## src/rtl/banco_registradores.sv

```systemverilog
// Register file: R0 hardwired to zero, R1..R(N-1) written on the rising clock edge,
// and two independent read ports with combinational, unbypassed reads.
module banco_registradores #(
    parameter  int LARGURA_DADO = 8,
    parameter  int NUM_REGS     = 8,
    localparam int LARGURA_END  = $clog2(NUM_REGS)
) (
    input  logic                    clock,
    input  logic                    reset,
    input  logic [LARGURA_END-1:0]  reg_leitura1,
    input  logic [LARGURA_END-1:0]  reg_leitura2,
    input  logic [LARGURA_END-1:0]  reg_escrita,
    input  logic [LARGURA_DADO-1:0] dado_escrita,
    input  logic                    escreve_reg,
    output logic [LARGURA_DADO-1:0] dado_lido1,
    output logic [LARGURA_DADO-1:0] dado_lido2
);

    // R0 has no storage; its address simply decodes to zero on the read side.
    logic [LARGURA_DADO-1:0] regs [1:NUM_REGS-1];

    always_ff @(posedge clock) begin
        if (!reset) begin
            for (int i = 1; i < NUM_REGS; i++) begin
                regs[i] <= '0;
            end
        end else if (escreve_reg) begin
            for (int i = 1; i < NUM_REGS; i++) begin
                if (reg_escrita == LARGURA_END'(i)) begin
                    regs[i] <= dado_escrita;
                end
            end
        end
    end

    // Reads look only at stored state, so the write-side inputs never reach the outputs
    // combinationally and the ALU loop in the single-cycle datapath stays broken.
    always_comb begin
        dado_lido1 = '0;
        dado_lido2 = '0;
        for (int i = 1; i < NUM_REGS; i++) begin
            if (reg_leitura1 == LARGURA_END'(i)) begin
                dado_lido1 = regs[i];
            end
            if (reg_leitura2 == LARGURA_END'(i)) begin
                dado_lido2 = regs[i];
            end
        end
    end

endmodule

```

## config.mk

```make
export PLATFORM = asap7
export DESIGN_NAME = banco_registradores
export DESIGN_NICKNAME = d
export VERILOG_FILES = /design/src/rtl/banco_registradores.sv
export SDC_FILE = /design/constraint.sdc
export NUM_CORES = 1
export LEC_CHECK = 0
export ABC_AREA = 1
export BUFFER_PORTS_ARGS = -buffer_cell BUFx2_ASAP7_75t_R
export CORE_UTILIZATION = 55
export CORNER = WC
export DETAILED_ROUTE_END_ITERATION = 12
export PLACE_DENSITY = 0.76
export SLEW_MARGIN = 20
export SYNTH_ARGS = -nofsm -noshare
export SYNTH_HDL_FRONTEND = slang
export SYNTH_SLANG_ARGS = --single-unit
export TNS_END_PERCENT = 100
```

## constraint.sdc

```tcl
# times in ps, capacitances in fF
create_clock -name clock -period 379 [get_ports clock]
set_input_delay 75.8 -clock clock [delete_from_list [all_inputs] [get_ports clock]]
set_output_delay 75.8 -clock clock [all_outputs]
set_load 2 [all_outputs]
```

==> results of run 1 <==
-- worst min-delay path, cell delays in order --
cell,delay [ps]
BUFx2,41
NAND3x1,31
OAI21x1,12
-- through the flow --
step                      TNS, ps  instances  area (um2)  hold WS (ps)
after floorplan                 0        471       65.62         74.34
after global routing       -533.4        656       77.19         47.01
after CTS                  -335.1        650       76.66         49.14
after global placement     -407.1        595       71.37         75.91
after detailed placement   -458.7        595       71.37         76.71
final                      -336.3        656       77.19         50.37
-- path summary, 6_finish.rpt --
kind,start,end,slack [ps],cells past startpoint
worst max-delay path,regs[0][59]$_SDFFCE_PN0P_,dado_lido2[3],-28,6
worst min-delay path,dado_escrita[4],regs[0][36]$_SDFFCE_PN0P_,50,3
worst min register to register,regs[0][14]$_SDFFCE_PN0P_,regs[0][14]$_SDFFCE_PN0P_,87,1
worst max register to register,regs[0][39]$_SDFFCE_PN0P_,regs[0][39]$_SDFFCE_PN0P_,140,4
-- kinds of logic after synthesis --
group / Yosys count / share of synthesized area, %
flip-flops: 56 / 24.88
AND/OR/NAND/NOR: 256 / 52.61
AO/OA/AOI/OAI: 76 / 13.37
buffers and inverters: 83 / 9.131
-- synth_stat cells, types with 6 or more instances --
cell	n	share of area, %
BUFx2	9	1.0
BUFx3	15	2.0
BUFx4f	6	1.1
DFFHQNx1	56	25
INVx1	38	2.5
NAND2x1	49	6.5
NAND3x1	111	27
NOR2x1	36	4.8
NOR2x2	8	1.8
NOR3x1	43	11
OAI21x1	70	12
-- metal layers --
metal	wire [um]	share of wire, %
M5	22	1.6
M4	118	8.8
M3	674	50
M7	0	0
M2	531	39
M6	0	0
-- power by group through the flow --
stage / logic, W / registers, W / clock network (W)
2_1_floorplan: 0.0000480 / 0.000151 / 0
3_3_place_gp: 0.0000591 / 0.000151 / 0
3_5_place_dp: 0.0000597 / 0.000151 / 0
4_1_cts: 0.0000655 / 0.000145 / 0.0000663
5_1_grt: 0.0000686 / 0.000145 / 0.0000701
6_report: 0.0000659 / 0.000145 / 0.0000660
-- final cells by class --
class / instances / area, um2 / area share, %
clock buffers: 8 / 0.7727 / 1.001
inverters: 47 / 2.522 / 3.268
multi-input cells: 332 / 43.54 / 56.40
flip-flops and latches: 56 / 16.33 / 21.16
well taps: 80 / 2.333 / 3.022
repair buffers: 133 / 11.69 / 15.15
-- timing repair --
item / CTS / global route
setup buffers: 47 / 6
hold endpoints to repair: 0 / 0
pin swaps: 42 / 14
resized for setup: 43 / 2
setup endpoints to repair: 16 / 16
==> impl_metrics.csv, run 1 <==
group,metric,value,unit
die,core,117.2,um2
power,intPower,0.0001892,W
sta,finalSetupViolCount,16,
global_route,grt_overflow,0,
power,clockPowerShare,23.9,%
detailed_routing,via_count,4467,
sta,hold_violations,0,
global_route,grtUsagem2,24.30,%
sta,rsz0062_at_grt,"true",
critical_path,crit_chain,"INVx1 -> NAND3x1 -> NAND2x1 -> NOR2x1 -> NAND2x1 -> BUFx3",
die,initial_utilization,55.98,%
sta,min_period,407.3,ps
cts,cts.sinks,56,
final_layout,fillers,573,
cts,cts_hold_buffers,0,
critical_path,cp_common_cell,"NAND2x1",
final_layout,final_common_cell,"NAND3x1",
cts,clkTransAtPathRegs,42,ps
global_route,grt_pass1_vias,4242,
sta,max_freq,2455,MHz
critical_path,end_kind,"output pin",
cts,cts-root-buf,"BUFx4",
global_route,grt_max_degree,17,
detailed_routing,first_iter_violations,79,
detailed_routing,vias_per_cell,6.809,
critical_path,critPathKind,"reg -> out",
cts,cts_tree,"built",
cts,htreeDepth,2,
die,rows,40,
sta,relSlewSlack,54.69,%
global_route,busiest_layer,"M2",
die,ios,36,
cts,clockBufferDepth,2,
sta,tightestPinTransition,145.0,ps
power,pwr-share-seq,52.3,%
critical_path,crit_required,303,ps
critical_path,crit_buf_inv,2,
power,p_leak,942.9,nW
power,p_per_area,3587,nW/um2
critical_path,crit_family,"flip-flops",
place,gp_congestion,0.5568,
synthesis,ys.flop_type,"DFFHQNx1",
synthesis,synthCells,471,
power,switching_share,31.31,%
detailed_routing,wire_per_inst,2.052,um
power,pwr-share-comb,23.8,%
synthesis,avgSynthCellArea,0.1393,um2
synthesis,synth.net_count,491,
final_layout,fin_util,65.85,%
worst_hold_path,worstHoldPathType,"in -> reg",
critical_path,cp_slowest_cell,"DFFHQNx1",
flow_run,cap_violations,0,
synthesis,yosysWarningCount,2,
synthesis,synthDistinctLibCells,24,
power,p_switching,0.00008667,W
sta,fin_worst_skew,0,ps
final_layout,largest_register_ffs,56,
final_layout,mostFrequentLayoutCells,"NAND3x1, BUFx2, OAI21x1, DFFHQNx1, NAND2x1",
final_layout,reg_top3,"regs (56)",
power,peakVddDrop,0.001954,V
die,dieArea,167.0,um2
place,post-place-ws,-32.87,ps
global_route,grt_pass1_wl,2150,um
detailed_routing,first_pass_iters,4,
critical_path,cp_max_fo,3,
critical_path,cp_data_arrival_time,332,ps
status,outcome,"finished with violations",
cts,insertion_delay,84,ps
die,die_w,12.92,um
final_layout,diodes,0,
final_layout,drive_gt1_share,32.29,%
die,die_y,12.92,um
critical_path,cpPeakStageDelay,109,ps
global_route,grt_use_m3,21.24,%
place,hpwlAfterDp,1061,um
synthesis,syn_area,65.63,um2
sta,drv_slew,0,
place,portBuffers,35,
final_layout,regMostFlops,"regs",
power,totalPowerFinal,0.0002768,W
synthesis,async_reset_ff_share,0,%
cts,numCtsBuffers,5,
status,violations,"negative setup slack",
global_route,globalRoutem4Util,1.900,%
detailed_routing,remaining_drc_errors,0,
critical_path,cp-start-kind,"register",
final_layout,finalNetCount,595,
global_route,grt_usage,10.20,%
detailed_routing,routed_wl,1346,um
detailed_routing,detail-route-antenna-nets,0,
sta,setup_slack,-28.30,ps
synthesis,synth_seq_cells,56,
final_layout,syn2layout_area_growth,17.62,%
sta,finalCritPeriodShare,107.5,%
synthesis,ys_seq_area_share,24.88,%
Power figures use the tool's default switching activity.
==> run 2: changes to the inputs <==
--- a/config.mk
+++ b/config.mk
@@ -5,12 +5,12 @@
 export SDC_FILE = /design/constraint.sdc
 export NUM_CORES = 1
 export LEC_CHECK = 0
-export ABC_AREA = 1
+export ABC_AREA = 0
 export BUFFER_PORTS_ARGS = -buffer_cell BUFx2_ASAP7_75t_R
 export CORE_UTILIZATION = 55
 export CORNER = WC
 export DETAILED_ROUTE_END_ITERATION = 12
-export PLACE_DENSITY = 0.76
+export PLACE_DENSITY = 0.77
 export SLEW_MARGIN = 20
 export SYNTH_ARGS = -nofsm -noshare
 export SYNTH_HDL_FRONTEND = slang
==> run 2 against run 1 <==
The flow still finishes with violations (negative setup slack). Cell count decreased by 16%. Die area decreased by 25%. Sequential power about the same. Worst setup slack got worse by 68 ps. Via count decreased by 7.5%. Wire length decreased by 8.9%. Largest cell class unchanged. Highest routed layer unchanged.
==> impl_metrics.csv, run 2 <==
group,metric,value,unit
status,outcome,"finished with violations",
status,violations,"negative setup slack",
critical_path,cp_max_fo,2,
place,portBuffers,35,
global_route,grt_pass1_vias,3714,
final_layout,finalNetCount,507,
cts,numCtsBuffers,5,
critical_path,cp-start-kind,"register",
detailed_routing,first_pass_iters,4,
critical_path,crit_buf_inv,1,
critical_path,crit_family,"flip-flops",
detailed_routing,route.m4.wl,170,um
die,initial_utilization,57.25,%
detailed_routing,wire_per_inst,2.213,um
worst_hold_path,worstHoldPathType,"in -> reg",
global_route,grt_pass1_wl,1841,um
cts,cts_tree,"built",
critical_path,ff2ff_path_depth,5,
detailed_routing,via_count,4134,
place,gp_congestion,0.6031,
cts,cts.sinks,56,
power,p_per_area,4941,nW/um2
sta,setup_slack,-95.95,ps
synthesis,synth.top_cells.by_area,"DFFHQNx1, AO21x1, AND3x1",
detailed_routing,wl_m2,429,um
final_layout,diodes,0,
sta,max_freq,2105,MHz
cts,clkTransAtPathRegs,80,ps
synthesis,synthCells,411,
final_layout,regMostFlops,"regs",
critical_path,cp_data_arrival_time,399,ps
sta,drv_slew,0,
critical_path,regToRegSetupSlack,127,ps
final_layout,drive_gt1_share,27.66,%
sta,hold_violations,0,
critical_path,cp_slowest_cell,"DFFHQNx1",
detailed_routing,vias_per_cell,7.462,
detailed_routing,top_layer,"M5",
critical_path,crit_required,303,ps
power,peakVddDrop,0.001981,V
detailed_routing,routed_wl,1226,um
cts,cts-root-buf,"BUFx2",
final_layout,mostFrequentLayoutCells,"AO21x1, AND3x1, BUFx2, INVx1, DFFHQNx1",
place,place_inst,533,
synthesis,avgSynthCellArea,0.1139,um2
sta,fin_worst_skew,0,ps
die,rows,33,
place,post-place-ws,-53.76,ps
worst_hold_path,hold_depth,2,
sta,rsz0062_at_grt,"true",
die,core,81.79,um2
critical_path,cpPeakStageDelay,101,ps
detailed_routing,remaining_drc_errors,0,
sta,relSlewSlack,35.87,%
synthesis,syn_area,46.83,um2
die,dieArea,126.0,um2
synthesis,async_reset_ff_share,0,%
final_layout,finalNonFillerCells,554,
die,die_w,11.23,um
final_layout,syn2layout_area_growth,17.68,%
cts,clockBufferDepth,2,
final_layout,largest_register_ffs,56,
power,p_leak,729.2,nW
synthesis,synth_seq_cells,56,
critical_path,critPathKind,"reg -> out",
sta,finalSetupViolCount,16,
detailed_routing,first_iter_violations,147,
place,hpwlAfterDp,853.6,um
synthesis,ys_seq_area_share,34.87,%
critical_path,end_kind,"output pin",
synthesis,synth_most_common_cell,"AO21x1",
detailed_routing,route.m3.wl,602,um
synthesis,synth.net_count,431,
global_route,grt_overflow,0,
sta,tightestPinTransition,205.2,ps
synthesis,yosysWarningCount,2,
die,die_y,11.23,um
synthesis,ys.flop_type,"DFFHQNx1",
synthesis,netlist_top_cells_count,"AO21x1, AND3x1, INVx1",
final_layout,final_common_cell,"AO21x1",
cts,insertion_delay,90,ps
sta,min_period,474.9,ps
critical_path,cp.depth,5,
synthesis,synth_area_leader_cell,"DFFHQNx1",
final_layout,fillers,474,
sta,finalCritPeriodShare,125.3,%
synthesis,synth_top_area_share,34.87,%
global_route,grt_max_degree,57,
flow_run,cap_violations,0,
final_layout,reg_top3,"regs (56)",
critical_path,crit_chain,"NAND2x1 -> OA211x2 -> OA21x2 -> OR5x1 -> BUFx3",
cts,htreeDepth,2,
die,ios,36,
detailed_routing,detail-route-antenna-nets,0,
global_route,grt_usage,11.85,%
synthesis,synthDistinctLibCells,26,
final_layout,fin_util,67.38,%
[run 2: cell count changes after synthesis, sizes merged, moves of 18 or more]
cell / delta
OAI21: -68
NAND2: -30
NOR3: -44
AO21: +69
BUF: -18
AND3: +71
NOR2: -24
NAND3: -110
[run 2: final cells by class]
class	instances	area, um2	share of cell area [%]
inverters	64	2.843	5.159
well taps	66	1.925	3.492
clock buffers	8	0.9914	1.799
flip-flops and latches	56	16.33	29.63
repair buffers	87	7.028	12.75
multi-input cells	273	26.00	47.17
[run 2: metal layers]
layer  global-route usage, %  vias to the layer above
M1                         -                     1584
M2                     27.81                     2195
M3                     24.90                      328
M4                     2.260                       27
M5                     2.145                        0
M6                         0                        0
M7                         0                        -
[run 2: cell families (layout without fill, tap and decap cells)]
| logic type | after synthesis | in the layout | synth area share (%) |
|---|---|---|---|
| and+or+nand+nor | 152 | 152 | 28.86 |
| AOI/OAI and AO/OA | 121 | 121 | 26.65 |
| buffers and inverters | 82 | 159 | 9.620 |
| DFF | 56 | 56 | 34.87 |
[run 2: path summary, 6_finish.rpt]
| kind | endpoint | startpoint |
|---|---|---|
| setup / recovery | dado_lido2[2] | regs[0][58]$_SDFFCE_PN0P_ |
| hold / removal | regs[0][46]$_SDFFCE_PN0P_ | dado_escrita[6] |
| setup reg to reg | regs[0][58]$_SDFFCE_PN0P_ | regs[0][58]$_SDFFCE_PN0P_ |
| hold reg to reg | regs[0][49]$_SDFFCE_PN0P_ | regs[0][49]$_SDFFCE_PN0P_ |
[run 2: worst reg2reg max path, delay by kind of cell, from the launching register on]
family	cells	stage delay, ps
DFF	1	102
buffers and inverters	3	80
and+or+nand+nor	1	34
AOI/OAI and AO/OA	1	25
[run 2: per-stage QoR]
stage	power (W)	instance area, um2	setup TNS (ps)	hold slack, ps
finish	0.0002723	55.11	-1080	15.44
global route	0.0002769	55.11	-1253	12.13
CTS	0.0002706	54.86	-1049	16.80
detailed placement	0.0001946	52.77	-678.5	116.5
global placement	0.0001943	52.77	-653.1	116.1
floorplan	0.0001796	46.83	0	88.52
[run 2: repair_timing]
item                       CTS  global route
hold buffers                 0             0
gates resized for setup     20             2
setup endpoints to repair   16            16
pin swaps                   34             5
setup buffers               10             4
[run 2: power breakdown]
group          switching, W  internal [W]  leakage (nW)  total (W)
Combinational     0.0000262     0.0000212           569  0.0000480
Sequential       0.00000194      0.000142           143   0.000144
Clock             0.0000435     0.0000372          17.4  0.0000807
Total             0.0000716      0.000200           729   0.000272
==> run 3: changes to the inputs <==
--- a/config.mk
+++ b/config.mk
@@ -11,6 +11,7 @@
 export CORNER = WC
 export DETAILED_ROUTE_END_ITERATION = 12
 export PLACE_DENSITY = 0.77
+export REMOVE_ABC_BUFFERS = 1
 export SLEW_MARGIN = 20
 export SYNTH_ARGS = -nofsm -noshare
 export SYNTH_HDL_FRONTEND = slang
==> run 3 against run 2 <==
The run still ends with negative setup slack unresolved. Register-to-register slack worse by 4 ps. Sequential cell count unchanged. Sequential power about the same. Via count up 1.5%. Largest power group unchanged.
==> impl_metrics.csv, run 3 (synthesis results as in run 2) <==
group,metric,value,unit
status,outcome,"finished with violations",
status,violations,"negative setup slack",
power,p_leak,728.4,nW
final_layout,syn2layout_area_growth,17.62,%
cts,htreeDepth,2,
cts,numCtsBuffers,5,
cts,cts_hold_buffers,0,
critical_path,critPathKind,"reg -> out",
detailed_routing,detail-route-antenna-nets,0,
critical_path,cpPeakStageDelay,99,ps
critical_path,cp-start-kind,"register",
global_route,grt_usage,12.46,%
sta,tns,-1078,ps
detailed_routing,first_iter_violations,120,
sta,rsz0062_at_grt,"true",
critical_path,end_kind,"output pin",
final_layout,largest_register_ffs,56,
place,hpwlAfterDp,880.6,um
final_layout,mostFrequentLayoutCells,"AO21x1, AND3x1, BUFx2, INVx1, DFFHQNx1",
cts,insertion_delay,89,ps
final_layout,drive_gt1_share,27.96,%
sta,relSlewSlack,35.18,%
critical_path,cp_common_cell,"BUFx3",
power,peakVddDrop,0.001733,V
detailed_routing,via_count,4196,
detailed_routing,first_pass_iters,3,
global_route,grt_overflow,0,
sta,finalCritPeriodShare,127.1,%
die,ios,36,
detailed_routing,top_layer,"M5",
detailed_routing,vias_per_cell,7.547,
place,placed_cell_area,52.79,um2
sta,tightestPinTransition,207.4,ps
sta,fin_worst_skew,0,ps
sta,hold_violations,0,
global_route,grt_pass1_vias,3806,
global_route,grt_pass1_wl,1912,um
critical_path,crit_chain,"BUFx3 -> NAND2x1 -> OA211x2 -> AO21x1 -> AO221x1 -> BUFx3",
final_layout,finalNonFillerCells,556,
critical_path,cp_max_fo,2,
final_layout,finalNetCount,509,
worst_hold_path,worstHoldPathType,"in -> reg",
die,dieArea,126.0,um2
detailed_routing,wire_per_inst,2.282,um
cts,cts.sinks,56,
critical_path,cp_slowest_cell,"DFFHQNx1",
die,core,81.79,um2
cts,clkTransAtPathRegs,80,ps
place,place_inst,531,
sta,drv_slew,0,
cts,clockBufferDepth,2,
final_layout,reg_top3,"regs (56)",
place,portBuffers,35,
cts,cts_tree,"built",
final_layout,final_common_cell,"AO21x1",
detailed_routing,route.m4.wl,177,um
sta,min_period,481.8,ps
detailed_routing,route.m3.wl,648,um
sta,setup_slack,-102.8,ps
final_layout,fin_area,55.08,um2
cts,cts-root-buf,"BUFx2",
flow_run,cap_violations,0,
die,die_y,11.23,um
final_layout,regMostFlops,"regs",
final_layout,diodes,0,
sta,hold_ws,14.32,ps
detailed_routing,routed_wl,1269,um
global_route,grt_max_degree,57,
sta,finalSetupViolCount,16,
place,gp_congestion,0.6195,
die,die_w,11.23,um
critical_path,cp_data_arrival_time,406,ps
sta,max_freq,2076,MHz
die,initial_utilization,57.25,%
detailed_routing,wl_m2,418,um
power,p_per_area,4603,nW/um2
critical_path,crit_required,303,ps
detailed_routing,remaining_drc_errors,0,
die,rows,33,
[run 3: final cells by class]
| class | count | area [um2] |
|---|---|---|
| multi-input combinational | 273 | 26.00 |
| clock buffer | 8 | 0.6269 |
| fill | 479 | 26.71 |
| timing repair buffer | 89 | 7.363 |
| sequential | 56 | 16.33 |
| inverter | 64 | 2.843 |
| tap | 66 | 1.925 |
[run 3: path summary, 6_finish.rpt]
path,startpoint,end,slack [ps],depth (start not counted)
max,regs[0][58]$_SDFFCE_PN0P_,dado_lido1[2],-103,6
min,dado_escrita[4],regs[0][20]$_SDFFCE_PN0P_,14,2
max reg2reg,regs[0][44]$_SDFFCE_PN0P_,regs[0][44]$_SDFFCE_PN0P_,123,5
min reg2reg,regs[0][49]$_SDFFCE_PN0P_,regs[0][49]$_SDFFCE_PN0P_,118,3
[run 3: metrics by stage]
stage / worst slack [ps] / utilization (%) / total power [W]
finish: -102.8 / 67.34 / 0.0002535
global route: -117.8 / 67.34 / 0.0002579
CTS: -103.6 / 66.99 / 0.0002518
detailed placement: -66.56 / 64.55 / 0.0001953
global placement: -65.56 / 64.55 / 0.0001949
floorplan: 27.34 / - / 0.0001715
[run 3: report_power, final]
group / leakage [nW] / switching, W / internal [W]
logic: 577 / 0.0000268 / 0.0000217
registers: 143 / 0.00000194 / 0.000141
clock network: 8.49 / 0.0000425 / 0.0000184
[run 3: timing repair]
item,CTS,global route
endpoints found under the setup margin,16,16
setup buffers,13,4
resized for setup,22,0
pin swaps,33,7
[run 3: worst max-delay path: cells and delay by family (launching register included)]
| family | cells | cell delay [ps] |
|---|---|---|
| AO/OA/AOI/OAI | 3 | 137 |
| buffers and inverters | 2 | 67 |
| AND/OR/NAND/NOR | 1 | 12 |
| flip-flops | 1 | 99 |
[run 3: routing by layer]
metal / vias to the layer above / GRT usage (%)
M6: 0 / 0
M5: 0 / 2.279
M1: 1588 / -
M3: 355 / 26.94
M2: 2224 / 27.91
M4: 29 / 2.873
M7: - / 0
